[src/rtl/me_pkg.sv]
// me_pkg: shared motion-estimation widths, saturation limit and candidate result type
package me_pkg;
  localparam int PART_W = 16;
  localparam int SAD_W = 22;
  localparam int CAND_W = 10;
  localparam logic [SAD_W-1:0] SAD_MAX = '1;
  typedef struct packed {
    logic [SAD_W-1:0]  sad;
    logic [CAND_W-1:0] idx;
    logic              last;
  } cand_res_t;
  typedef enum logic {IDLE, RUN} state_t;
endpackage

[src/rtl/sad_min_tracker_if.sv]
// sad_min_tracker_if: partial-SAD input stream and min-SAD result bundle
interface sad_min_tracker_if;
  import me_pkg::*;
  logic              part_valid;
  logic [PART_W-1:0] part_sad;
  logic [CAND_W-1:0] cand_idx;
  logic              last_cand;
  logic              clear;
  logic [SAD_W-1:0]  min_sad;
  logic [CAND_W-1:0] min_idx;
  logic              finish_a_cur;
  logic              busy;
  logic              sat_flag;
  modport master (output part_valid, part_sad, cand_idx, last_cand, clear,
                  input min_sad, min_idx, finish_a_cur, busy, sat_flag);
  modport slave (input part_valid, part_sad, cand_idx, last_cand, clear,
                 output min_sad, min_idx, finish_a_cur, busy, sat_flag);
endinterface

[src/rtl/sad_row_accum.sv]
// sad_row_accum: row counter and saturating accumulator producing one total per candidate
module sad_row_accum import me_pkg::*; #(
  parameter int ROWS = 16
) (
  input  logic              clk,
  input  logic              rst,
  input  logic              clear,
  input  logic              part_valid,
  input  logic [PART_W-1:0] part_sad,
  input  logic [CAND_W-1:0] cand_idx,
  input  logic              last_cand,
  output logic              busy_row,
  output logic              blk_start,
  output logic              sat_evt,
  output logic              done,
  output cand_res_t         res
);
  localparam int RW = $clog2(ROWS);
  localparam logic [RW-1:0] LAST_ROW = RW'(ROWS - 1);
  logic [RW-1:0] row_q, row_d;
  logic [SAD_W-1:0] acc_q, acc_d, added;
  logic [SAD_W:0] sum;
  logic [CAND_W-1:0] idx_q, idx_d;
  logic last_q, last_d, blk_q, blk_d, done_q, done_d, acc_v, row0;
  cand_res_t res_q, res_d;
  // blk_q remembers whether the next row 0 opens a new block
  always_comb begin
    acc_v = part_valid & ~clear;
    row0 = row_q == '0;
    sum = {1'b0, acc_q} + (SAD_W+1)'(part_sad);
    added = sum[SAD_W] ? SAD_MAX : sum[SAD_W-1:0];
    sat_evt = acc_v & ~row0 & sum[SAD_W];
    blk_start = acc_v & row0 & blk_q;
    done_d = acc_v & (row_q == LAST_ROW);
    row_d = clear ? '0 : acc_v ? (done_d ? '0 : row_q + 1'b1) : row_q;
    acc_d = clear ? '0 : acc_v ? (row0 ? SAD_W'(part_sad) : added) : acc_q;
    idx_d = clear ? '0 : (acc_v & row0) ? cand_idx : idx_q;
    last_d = clear ? 1'b0 : (acc_v & row0) ? last_cand : last_q;
    blk_d = clear ? 1'b1 : (acc_v & row0) ? last_cand : blk_q;
    res_d = done_d ? cand_res_t'{sad: added, idx: idx_q, last: last_q} : res_q;
  end
  always_ff @(posedge clk) begin
    if (rst) begin
      row_q <= '0;
      acc_q <= '0;
      idx_q <= '0;
      last_q <= 1'b0;
      blk_q <= 1'b1;
      done_q <= 1'b0;
      res_q <= '0;
    end else begin
      row_q <= row_d;
      acc_q <= acc_d;
      idx_q <= idx_d;
      last_q <= last_d;
      blk_q <= blk_d;
      done_q <= done_d;
      res_q <= res_d;
    end
  end
  assign busy_row = ~row0;
  assign done = done_q;
  assign res = res_q;
endmodule

[src/rtl/sad_min_tracker.sv]
// sad_min_tracker: per-lane minimum total-SAD search over the candidates of one block
module sad_min_tracker import me_pkg::*; #(
  parameter int ROWS = 16
) (
  input logic clk,
  input logic rst,
  sad_min_tracker_if.slave bus
);
  logic busy_row, blk_start, sat_evt, done, take;
  logic cmp_v_q, cmp_v_d, seen_q, seen_d, fin_q, fin_d, sat_q, sat_d;
  logic [SAD_W-1:0] min_sad_q, min_sad_d;
  logic [CAND_W-1:0] min_idx_q, min_idx_d;
  cand_res_t res, cmp_q, cmp_d, best_q, best_d;
  state_t state_q, state_d;
  sad_row_accum #(.ROWS(ROWS)) u_accum (
    .clk(clk), .rst(rst), .clear(bus.clear), .part_valid(bus.part_valid),
    .part_sad(bus.part_sad), .cand_idx(bus.cand_idx), .last_cand(bus.last_cand),
    .busy_row(busy_row), .blk_start(blk_start), .sat_evt(sat_evt), .done(done), .res(res)
  );
  // seen_q clear means the candidate in compare is the first of its block
  always_comb begin
    cmp_v_d = ~bus.clear & done;
    cmp_d = bus.clear ? '0 : done ? res : cmp_q;
    take = ~seen_q | (cmp_q.sad < best_q.sad);
    best_d = (cmp_v_q & take) ? cmp_q : best_q;
    seen_d = bus.clear ? 1'b0 : cmp_v_q ? ~cmp_q.last : seen_q;
    fin_d = ~bus.clear & cmp_v_q & cmp_q.last;
    min_sad_d = fin_d ? best_d.sad : min_sad_q;
    min_idx_d = fin_d ? best_d.idx : min_idx_q;
    sat_d = blk_start ? 1'b0 : sat_q | sat_evt;
    state_d = bus.clear ? IDLE
            : (state_q == IDLE) ? (bus.part_valid ? RUN : IDLE)
            : (fin_d & ~busy_row & ~bus.part_valid) ? IDLE : RUN;
  end
  always_ff @(posedge clk) begin
    if (rst) begin
      cmp_v_q <= 1'b0;
      cmp_q <= '0;
      best_q <= '0;
      seen_q <= 1'b0;
      fin_q <= 1'b0;
      min_sad_q <= '0;
      min_idx_q <= '0;
      sat_q <= 1'b0;
      state_q <= IDLE;
    end else begin
      cmp_v_q <= cmp_v_d;
      cmp_q <= cmp_d;
      best_q <= best_d;
      seen_q <= seen_d;
      fin_q <= fin_d;
      min_sad_q <= min_sad_d;
      min_idx_q <= min_idx_d;
      sat_q <= sat_d;
      state_q <= state_d;
    end
  end
  assign bus.min_sad = min_sad_q;
  assign bus.min_idx = min_idx_q;
  assign bus.finish_a_cur = fin_q;
  assign bus.busy = (state_q == RUN) | cmp_v_q;
  assign bus.sat_flag = sat_q;
endmodule
[src/flat_wrapper.sv]
// flat-port wrapper written by rule: the top's interface ports become plain ports
module sad_min_tracker_flat import me_pkg::*;
#(
  parameter int ROWS = 16
)
  (clk, rst, bus_part_valid, bus_part_sad, bus_cand_idx, bus_last_cand, bus_clear, bus_min_sad, bus_min_idx, bus_finish_a_cur, bus_busy, bus_sat_flag);
  sad_min_tracker_if bus_i ();
  input logic clk;
  input logic rst;
  input wire logic [$bits(bus_i.part_valid)-1:0] bus_part_valid;
  input wire logic [$bits(bus_i.part_sad)-1:0] bus_part_sad;
  input wire logic [$bits(bus_i.cand_idx)-1:0] bus_cand_idx;
  input wire logic [$bits(bus_i.last_cand)-1:0] bus_last_cand;
  input wire logic [$bits(bus_i.clear)-1:0] bus_clear;
  output wire logic [$bits(bus_i.min_sad)-1:0] bus_min_sad;
  output wire logic [$bits(bus_i.min_idx)-1:0] bus_min_idx;
  output wire logic [$bits(bus_i.finish_a_cur)-1:0] bus_finish_a_cur;
  output wire logic [$bits(bus_i.busy)-1:0] bus_busy;
  output wire logic [$bits(bus_i.sat_flag)-1:0] bus_sat_flag;
  assign bus_i.part_valid = bus_part_valid;
  assign bus_i.part_sad = bus_part_sad;
  assign bus_i.cand_idx = bus_cand_idx;
  assign bus_i.last_cand = bus_last_cand;
  assign bus_i.clear = bus_clear;
  assign bus_min_sad = bus_i.min_sad;
  assign bus_min_idx = bus_i.min_idx;
  assign bus_finish_a_cur = bus_i.finish_a_cur;
  assign bus_busy = bus_i.busy;
  assign bus_sat_flag = bus_i.sat_flag;
  sad_min_tracker #(.ROWS(ROWS)) u_core (.clk(clk), .rst(rst), .bus(bus_i));
endmodule
[config.mk]
export PLATFORM = asap7
export DESIGN_NAME = sad_min_tracker_flat
export DESIGN_NICKNAME = d
export VERILOG_FILES = /design/src/rtl/me_pkg.sv /design/src/rtl/sad_min_tracker_if.sv /design/src/rtl/sad_row_accum.sv /design/src/rtl/sad_min_tracker.sv /design/src/flat_wrapper.sv
export SDC_FILE = /design/constraint.sdc
export NUM_CORES = 1
export LEC_CHECK = 0
export ABC_AREA = 1
export ABC_CLOCK_PERIOD_IN_PS = 310
export BUFFER_PORTS_ARGS = -buffer_cell BUFx2_ASAP7_75t_R
export CAP_MARGIN = 20
export CORE_MARGIN = 2
export CORE_UTILIZATION = 49
export CORNER = TC
export DETAILED_ROUTE_END_ITERATION = 6
export GPL_TIMING_DRIVEN = 0
export PLACE_DENSITY = 0.71
export SLEW_MARGIN = 20
export SYNTH_ARGS = -nofsm -noshare
export SYNTH_HDL_FRONTEND = slang
export SYNTH_SLANG_ARGS = --single-unit
[constraint.sdc]
# times in ps, capacitances in fF
create_clock -name clk -period 310 [get_ports clk]
set_input_delay 15.5 -clock clk [delete_from_list [all_inputs] [get_ports clk]]
set_output_delay 15.5 -clock clk [all_outputs]
set_load 5 [all_outputs]
==> results of run 1 <==
==> layer usage <==
metal | part of all wire, % | wire length (µm)
M7 | 0 | 0
M6 | 0 | 0
M5 | 2.0 | 62
M4 | 5.9 | 181
M3 | 51 | 1585
M2 | 41 | 1248
==> cell usage in the layout (no fill, tap or decap), drive strengths merged, types with 24 or more instances in the layout <==
cell type	instances
AOI21	119
NOR2	120
OA211	28
XNOR2	24
XOR2	29
BUF	325
OA21	45
DFFHQN	174
NAND3	36
AO21	72
OAI21	95
NAND2	133
INV	164
==> through the flow <==
step	power [W]	setup WS, ps
2_1_floorplan	0.0007882	-16.29
3_3_place_gp	0.0008106	-47.94
3_5_place_dp	0.0008116	-49.45
4_1_cts	0.001459	-12.83
5_1_grt	0.001491	-28.43
6_report	0.001460	-21.83
==> power groups by stage <==
stage / clock, W / sequential (W) / combinational, W
2_1_floorplan: 0 / 0.000697 / 0.0000915
3_3_place_gp: 0 / 0.000697 / 0.000114
3_5_place_dp: 0 / 0.000697 / 0.000115
4_1_cts: 0.000648 / 0.000674 / 0.000137
5_1_grt: 0.000671 / 0.000671 / 0.000149
6_report: 0.000644 / 0.000673 / 0.000142
==> cells by family (layout without fill, tap and decap cells) <==
kind of cell	count (synthesis)	count (layout)	share of synthesized area [%]
xor+xnor	53	53	5.740
compound gates	377	377	28.00
simple gates	321	321	23.05
flops	174	174	34.03
buf+inv	220	491	9.046
fa+ha+maj	1	1	0.1369
==> cell type report <==
| cell class | count | area, µm² | share of cell area [%] |
|---|---|---|---|
| Clock inverter | 6 | 1.050 | 0.5687 |
| Multi-Input combinational cell | 752 | 89.48 | 48.47 |
| Timing Repair Buffer | 241 | 20.22 | 10.95 |
| Sequential cell | 174 | 50.81 | 27.53 |
| Inverter | 160 | 7.173 | 3.886 |
| Clock buffer | 25 | 5.395 | 2.922 |
| Tap cell | 128 | 3.732 | 2.022 |
| Buffer | 59 | 6.736 | 3.649 |
==> tightest hold or removal path: stages <==
cell and delay, ps:
BUFx2 15, BUFx2 22, BUFx2 20, AOI22x1 8, BUFx2 17, AOI21x1 9
==> registers in the layout, summed over array words and instances (netlist names) <==
register                 flops
u_core.best_q               32
u_core.bus.finish_a_cur      1
u_core.bus.min_idx          10
u_core.bus.min_sad          22
u_core.bus.sat_flag          1
u_core.cmp_q                33
u_core.cmp_v_q               1
u_core.seen_q                1
u_core.state_q               1
u_core.u_accum.acc_q        22
u_core.u_accum.blk_q         1
u_core.u_accum.done          1
u_core.u_accum.idx_q        10
u_core.u_accum.last_q        1
u_core.u_accum.res          33
u_core.u_accum.row_q         4
==> worst paths after layout <==
path | start | end | slack (ps) | cells after the start
worst max-delay path | u_core.u_accum.acc_q[0]$_SDFFE_PP0P_ | u_core.u_accum.acc_q[10]$_SDFFE_PP0P_ | -22 | 14
worst min-delay path | bus_part_sad[3] | u_core.u_accum.acc_q[3]$_SDFFE_PP0P_ | 3 | 6
worst max register to register | u_core.u_accum.acc_q[0]$_SDFFE_PP0P_ | u_core.u_accum.acc_q[10]$_SDFFE_PP0P_ | -22 | 14
worst min register to register | u_core.u_accum.res[30]$_SDFFE_PP0P_ | u_core.cmp_q[30]$_SDFFE_PP0P_ | 45 | 1
==> cell usage after synthesis <==
library cell / count / area share (%)
AND2x2: 9 / 0.53
AND2x4: 1 / 0.098
AND3x1: 9 / 0.53
AND4x1: 1 / 0.068
AO21x1: 72 / 4.2
AOI21x1: 119 / 9.3
AOI22x1: 11 / 1.1
BUFx12f: 3 / 0.53
BUFx16f: 3 / 0.65
BUFx2: 41 / 2.0
BUFx3: 4 / 0.23
BUFx5: 2 / 0.16
BUFx6f: 5 / 0.49
BUFx8: 2 / 0.23
DFFHQNx1: 174 / 34
FAx1: 1 / 0.14
INVx1: 157 / 4.6
INVx2: 1 / 0.039
INVx3: 1 / 0.049
INVx4: 1 / 0.059
NAND2x1: 102 / 6.0
NAND2x2: 31 / 3.0
NAND3x1: 35 / 3.8
NAND3x2: 1 / 0.20
NOR2x1: 98 / 5.8
NOR2x2: 22 / 2.2
NOR3x1: 5 / 0.54
OA211x2: 28 / 2.2
OA21x2: 45 / 3.1
OA22x2: 6 / 0.59
OAI21x1: 95 / 7.4
OAI22x1: 1 / 0.098
OR2x2: 2 / 0.12
OR3x1: 5 / 0.29
XNOR2x1: 3 / 0.35
XNOR2x2: 21 / 2.3
XOR2x1: 1 / 0.12
XOR2x2: 28 / 3.0
==> repair_timing <==
item,in CTS,in global routing
setup endpoints to repair,105,107
setup buffers,62,20
hold buffers,87,4
gates resized for setup,40,41
endpoints found under the hold margin,62,6
gates cloned,4,3
pin swaps,44,41
==> summary.md, run 1 <==
| Metric | Value |
|---|---|
| Outcome | `finished with violations` |
| Failing checks | `setup timing` |
| Detailed placement HPWL | `2.258 mm` |
| Seq/Total Area, Yosys | `34.03%` |
| Final instance area | `184.6 µm²` |
| GRT busiest layer | `M2` |
| DP Cell Count | `1338` |
| Die ar. | `459.8 µm²` |
| Number of CTS-inserted buffers | `17` |
| Setup Skew | `7.266 ps` |
| Post-layout util | `61.44%` |
| Vias in the first global route | `9758` |
| Max Buffers Root-to-Sink | `2` |
| Global router's overall resource usage | `8.189%` |
| LEAKAGE | `203.6 nW` |
| Nets | `1437` |
| Max-cap violations | `0` |
| WP data required | `388 ps` |
| Endpoint type of the worst setup path | `register` |
| Port bufs | `64` |
| Tcrit/Tclk final | `107.0%` |
| CTS Root Cell | `BUFx4` |
| Critical Path Start Type | `register` |
| Fill cells | `1502` |
| Slowest cell on crit path | `DFFHQNx1` |
| Syn Area/Cell | `0.1301 µm²` |
| DRC Markers | `0` |
| Setup ws final | `-21.83 ps` |
| Seq pwr share | `46.1%` |
| RSZ-0062 raised after global routing | `true` |
| Comb power frac | `9.8%` |
| Initial core utilization | `49.62%` |
| Share of layout cells above drive strength 1 | `41.50%` |
| First-pass GRT wire length | `4.903 mm` |
| Die X | `21.44 µm` |
| CP delay by family, top | `buffers and inverters` |
| Gr ovfl total | `0` |
| Non-Filler Instances | `1545` |
| Sw power | `0.0003523 W` |
| Initial drt markers | `181` |
| Synthesis warning total | `1` |
| Placed cell area | `158.3 µm²` |
| Clock Latency Late Sink | `89 ps` |
| Post-layout min period | `331.8 ps` |
| I/O pins | `66` |
| CTS H-Tree Depth | `4` |
| Hold WS | `3.382 ps` |
| Largest net degree at the start of global routing | `17` |
| Final setup violation count | `98` |
| P_int | `0.001107 W` |
| CORE AREA | `300.5 µm²` |
| Clock sink count | `174` |
| Worst Setup Path Type | `register to register` |
| CP dominant cell by count | `OAI21x1` |
| Min-delay worst type | `input port to register` |
| Slowest stage delay, CP | `60 ps` |
| Ordered cell list for the critical path | `INVx2, NAND2x2, FAx1, INVx1, BUFx3, NOR3x1, OAI21x1, NOR3x1, OAI21x1, INVx4, BUFx6f, BUFx12f, OAI21x1, AOI21x1` |
| Number of diodes | `0` |
| Routing usage on M4 | `1.798%` |
| Antenna-violating nets left | `0` |
| Reg clk slew, reported paths | `22 ps` |
| DR pass1 iterations | `4` |
| Area delta synth->final | `23.81%` |
| Synthesized area | `149.1 µm²` |
| Vias | `10340` |
| Die H | `21.44 µm` |
| PD cells | `7907 nW/µm²` |
| Slew Viols, Final | `0` |
| Detailed Route WL | `3.078 mm` |
| Via density | `6.692` |
| Worst slew pin tran | `100.8 ps` |
| Yosys cell types | `38` |
| FF+latch count, synth | `174` |
| Final hold vios | `0` |
| Crit path arrival time | `410 ps` |
| Clk pwr share | `44.1%` |
| Global-route M2 utilization | `18.93%` |
| Grt M3 use | `17.07%` |
| Sw frac | `24.14%` |
| Syn Nets | `1178` |
| FP Rows | `64` |
| Worst VDD drop | `3.561 mV` |
| Post-route setup TNS | `-1298 ps` |
| Crit path buf inv count | `6` |
| Rel. slew slack | `68.49%` |
| WL/cell | `1.992 µm` |
| Cells after Synth | `1146` |
| Max Fanout on Critical Path | `5` |
| FMAX | `3.014 GHz` |
| CTS tree | `done` |
| Final GP Congestion | `0.5710` |
Note: power is estimated with default switching activity, not from simulation.
==> run 2, diff against run 1 <==
==> constraint.sdc (replaced) <==
# times in ps, capacitances in fF
create_clock -name clk -period 310 [get_ports clk]
set_input_delay 31 -clock clk [delete_from_list [all_inputs] [get_ports clk]]
set_output_delay 31 -clock clk [all_outputs]
set_load 5 [all_outputs]
==> run 2 against run 1 <==
  * The flow still finishes with violations (setup timing)
  * Critical path depth stayed put
  * Non-clock buffer count is 28 lower
  * Cell count is 1.8% lower
  * Flip-flop and latch count stayed put
  * Global-route usage is 0.083 points lower
  * Highest routed layer unchanged
  * Routed wire length is 1.4% lower
  * Die area stayed put
  * Setup slack better by 0.55 ps
  * Core utilization is 0.67 points lower
  * Total power is 0.51% lower
  * Clock skew is 0.076 ps higher
  * Combinational power is 4% lower
==> summary.md, run 2 (synthesis gave the netlist of run 1 again) <==
| Metric | Value |
|---|---|
| Setup Skew | `7.342 ps (was 7.266 ps)` |
| Die ar. | `459.8 µm² (unchanged)` |
| CP dominant cell by count | `OAI21x1 (unchanged)` |
| Via density | `6.708 (was 6.692)` |
| Worst slew pin tran | `100.7 ps (was 100.8 ps)` |
| Nets | `1409 (was 1437)` |
| Crit path buf inv count | `6 (unchanged)` |
| Number of diodes | `0 (unchanged)` |
| Share of layout cells above drive strength 1 | `40.32% (was 41.50%)` |
| Slew Viols, Final | `0 (unchanged)` |
| PD cells | `7953 nW/µm² (was 7907 nW/µm²)` |
| Sw frac | `24.10% (was 24.14%)` |
| Outcome | `finished with violations (unchanged)` |
| Port bufs | `64 (unchanged)` |
| Worst VDD drop | `3.549 mV (was 3.561 mV)` |
| Post-layout min period | `331.3 ps (was 331.8 ps)` |
| I/O pins | `66 (unchanged)` |
| Reg clk slew, reported paths | `22 ps (about the same)` |
| CORE AREA | `300.5 µm² (unchanged)` |
| Most frequent cells in the layout | `DFFHQNx1, BUFx2, INVx1 (was BUFx2, DFFHQNx1, INVx1)` |
| Wire length on M2 | `1.239 mm (was 1.248 mm)` |
| Global router's overall resource usage | `8.106% (was 8.189%)` |
| Tot Pwr | `0.001452 W (was 0.001460 W)` |
| Final hold vios | `0 (unchanged)` |
| Max-cap violations | `0 (unchanged)` |
| CTS Root Cell | `BUFx4 (unchanged)` |
| WL/cell | `2.001 µm (was 1.992 µm)` |
| Max Buffers Root-to-Sink | `2 (unchanged)` |
| Vias in the first global route | `9555 (was 9758)` |
| Endpoint type of the worst setup path | `register (unchanged)` |
| Comb power frac | `9.4% (was 9.8%)` |
| Die X | `21.44 µm (unchanged)` |
| Clk pwr share | `44.3% (was 44.1%)` |
| Seq pwr share | `46.3% (was 46.1%)` |
| DRC Markers | `0 (unchanged)` |
| Most common cell after layout, fill and taps aside | `DFFHQNx1 (was BUFx2)` |
| Final setup violation count | `98 (unchanged)` |
| RSZ-0062 raised after global routing | `true (unchanged)` |
| CP delay by family, top | `buffers and inverters (unchanged)` |
| Initial core utilization | `49.62% (unchanged)` |
| Detailed placement HPWL | `2.258 mm (unchanged)` |
| WL M4 | `182 µm (was 181 µm)` |
| Max Fanout on Critical Path | `5 (unchanged)` |
| M3 WL | `1.561 mm (was 1.585 mm)` |
| Setup ws final | `-21.28 ps (was -21.83 ps)` |
| Clock Latency Late Sink | `89 ps (about the same)` |
| Detailed Route WL | `3.036 mm (was 3.078 mm)` |
| CTS tree | `done (unchanged)` |
| WP data required | `387 ps (was 388 ps)` |
| Tcrit/Tclk final | `106.9% (was 107.0%)` |
| CTS H-Tree Depth | `4 (unchanged)` |
| Post-route setup TNS | `-1260 ps (was -1298 ps)` |
| Post-layout util | `60.77% (was 61.44%)` |
| Slowest stage delay, CP | `60 ps (about the same)` |
| Die H | `21.44 µm (unchanged)` |
| Number of CTS-inserted buffers | `17 (unchanged)` |
| Vias | `10180 (was 10340)` |
| Critical Path Start Type | `register (unchanged)` |
| DR pass1 iterations | `4 (unchanged)` |
| Failing checks | `setup timing (unchanged)` |
| Largest net degree at the start of global routing | `17 (unchanged)` |
| Crit path arrival time | `409 ps (was 410 ps)` |
| First-pass GRT wire length | `4.839 mm (was 4.903 mm)` |
| FMAX | `3.019 GHz (was 3.014 GHz)` |
| Sw power | `0.0003499 W (was 0.0003523 W)` |
| LEAKAGE | `201.3 nW (was 203.6 nW)` |
| Initial drt markers | `165 (was 181)` |
| Rel. slew slack | `68.52% (was 68.49%)` |
| Slowest cell on crit path | `DFFHQNx1 (unchanged)` |
| Area delta synth->final | `22.46% (was 23.81%)` |
| Antenna-violating nets left | `0 (unchanged)` |
| FP Rows | `64 (unchanged)` |
| Final GP Congestion | `0.5710 (unchanged)` |
| Min-delay worst type | `input port to register (unchanged)` |
| Worst Setup Path Type | `register to register (unchanged)` |
| Gr ovfl total | `0 (unchanged)` |
| Ordered cell list for the critical path | `INVx2, NAND2x2, FAx1, INVx1, BUFx3, NOR3x1, OAI21x1, NOR3x1, OAI21x1, INVx4, BUFx6f, BUFx12f, OAI21x1, AOI21x1 (unchanged)` |
| P_int | `0.001102 W (was 0.001107 W)` |
| Setup WS pre-CTS | `-57.15 ps (was -49.45 ps)` |
| Clock sink count | `174 (unchanged)` |
[run 2: cell types whose count changed in the layout (fill, tap and decap cells not counted)]
| cell | previous run | this run |
|---|---|---|
| BUFx4f | 2 | 3 |
| BUFx3 | 77 | 76 |
| BUFx2 | 196 | 168 |
[run 2: power groups by stage]
stage / clock (W) / combinational (W) / sequential [W]
3_5_place_dp: 0 / 0.000115 / 0.000697
2_1_floorplan: 0 / 0.0000915 / 0.000697
5_1_grt: 0.000671 / 0.000142 / 0.000671
3_3_place_gp: 0 / 0.000114 / 0.000697
6_report: 0.000643 / 0.000136 / 0.000673
4_1_cts: 0.000648 / 0.000131 / 0.000674
[run 2: final timing paths]
| path | from | endpoint | slack, ps | depth (start not counted) |
|---|---|---|---|---|
| setup / recovery | u_core.u_accum.acc_q[0]$_SDFFE_PP0P_ | u_core.u_accum.acc_q[11]$_SDFFE_PP0P_ | -21 | 14 |
| hold / removal | bus_part_sad[1] | u_core.u_accum.acc_q[1]$_SDFFE_PP0P_ | 4 | 5 |
| setup reg to reg | u_core.u_accum.acc_q[0]$_SDFFE_PP0P_ | u_core.u_accum.acc_q[11]$_SDFFE_PP0P_ | -21 | 14 |
| hold reg to reg | u_core.u_accum.res[30]$_SDFFE_PP0P_ | u_core.cmp_q[30]$_SDFFE_PP0P_ | 45 | 1 |
[run 2: metal layers]
metal	up-vias	global-route usage [%]	part of all wire (%)
M5	0	1.562	1.7
M3	369	16.99	51
M1	4140	-	-
M4	59	1.789	6.0
M6	0	0	0
M7	-	0	0
M2	5608	18.74	41
[run 2: what timing repair did]
action                                  in CTS  in global routing
setup buffers                               62                 20
gates resized for setup                     41                 41
endpoints found under the setup margin     106                107
hold endpoints to repair                    37                  7
pin swaps                                   44                 43
hold buffers                                59                  4
gates cloned                                 4                  3
[run 2: stage by stage]
| stage | instance area, µm² | hold WS (ps) | std cells |
|---|---|---|---|
| after floorplan | 149.9 | 37.74 | 1146 |
| after global placement | 158.3 | 51.44 | 1338 |
| after detailed placement | 158.3 | 52.05 | 1338 |
| after CTS | 177.7 | 0.6332 | 1494 |
| after global routing | 182.6 | 1.369 | 1517 |
| final | 182.6 | 3.822 | 1517 |
[run 2: area by class of cell]
type                    count  area (µm²)
plain buffers              59       6.765
flip-flops and latches    174       50.81
fillers                  1503       117.9
well taps                 128       3.732
inverters                 160       7.173
repair buffers            213       18.18
multi-input cells         752       89.48
clock inverters             6       1.050
clock buffers              25       5.395
[run 2: worst min-delay path, delay by kind of cell]
family	cells	cell delay (ps)
compound gates	2	20
buf+inv	3	55
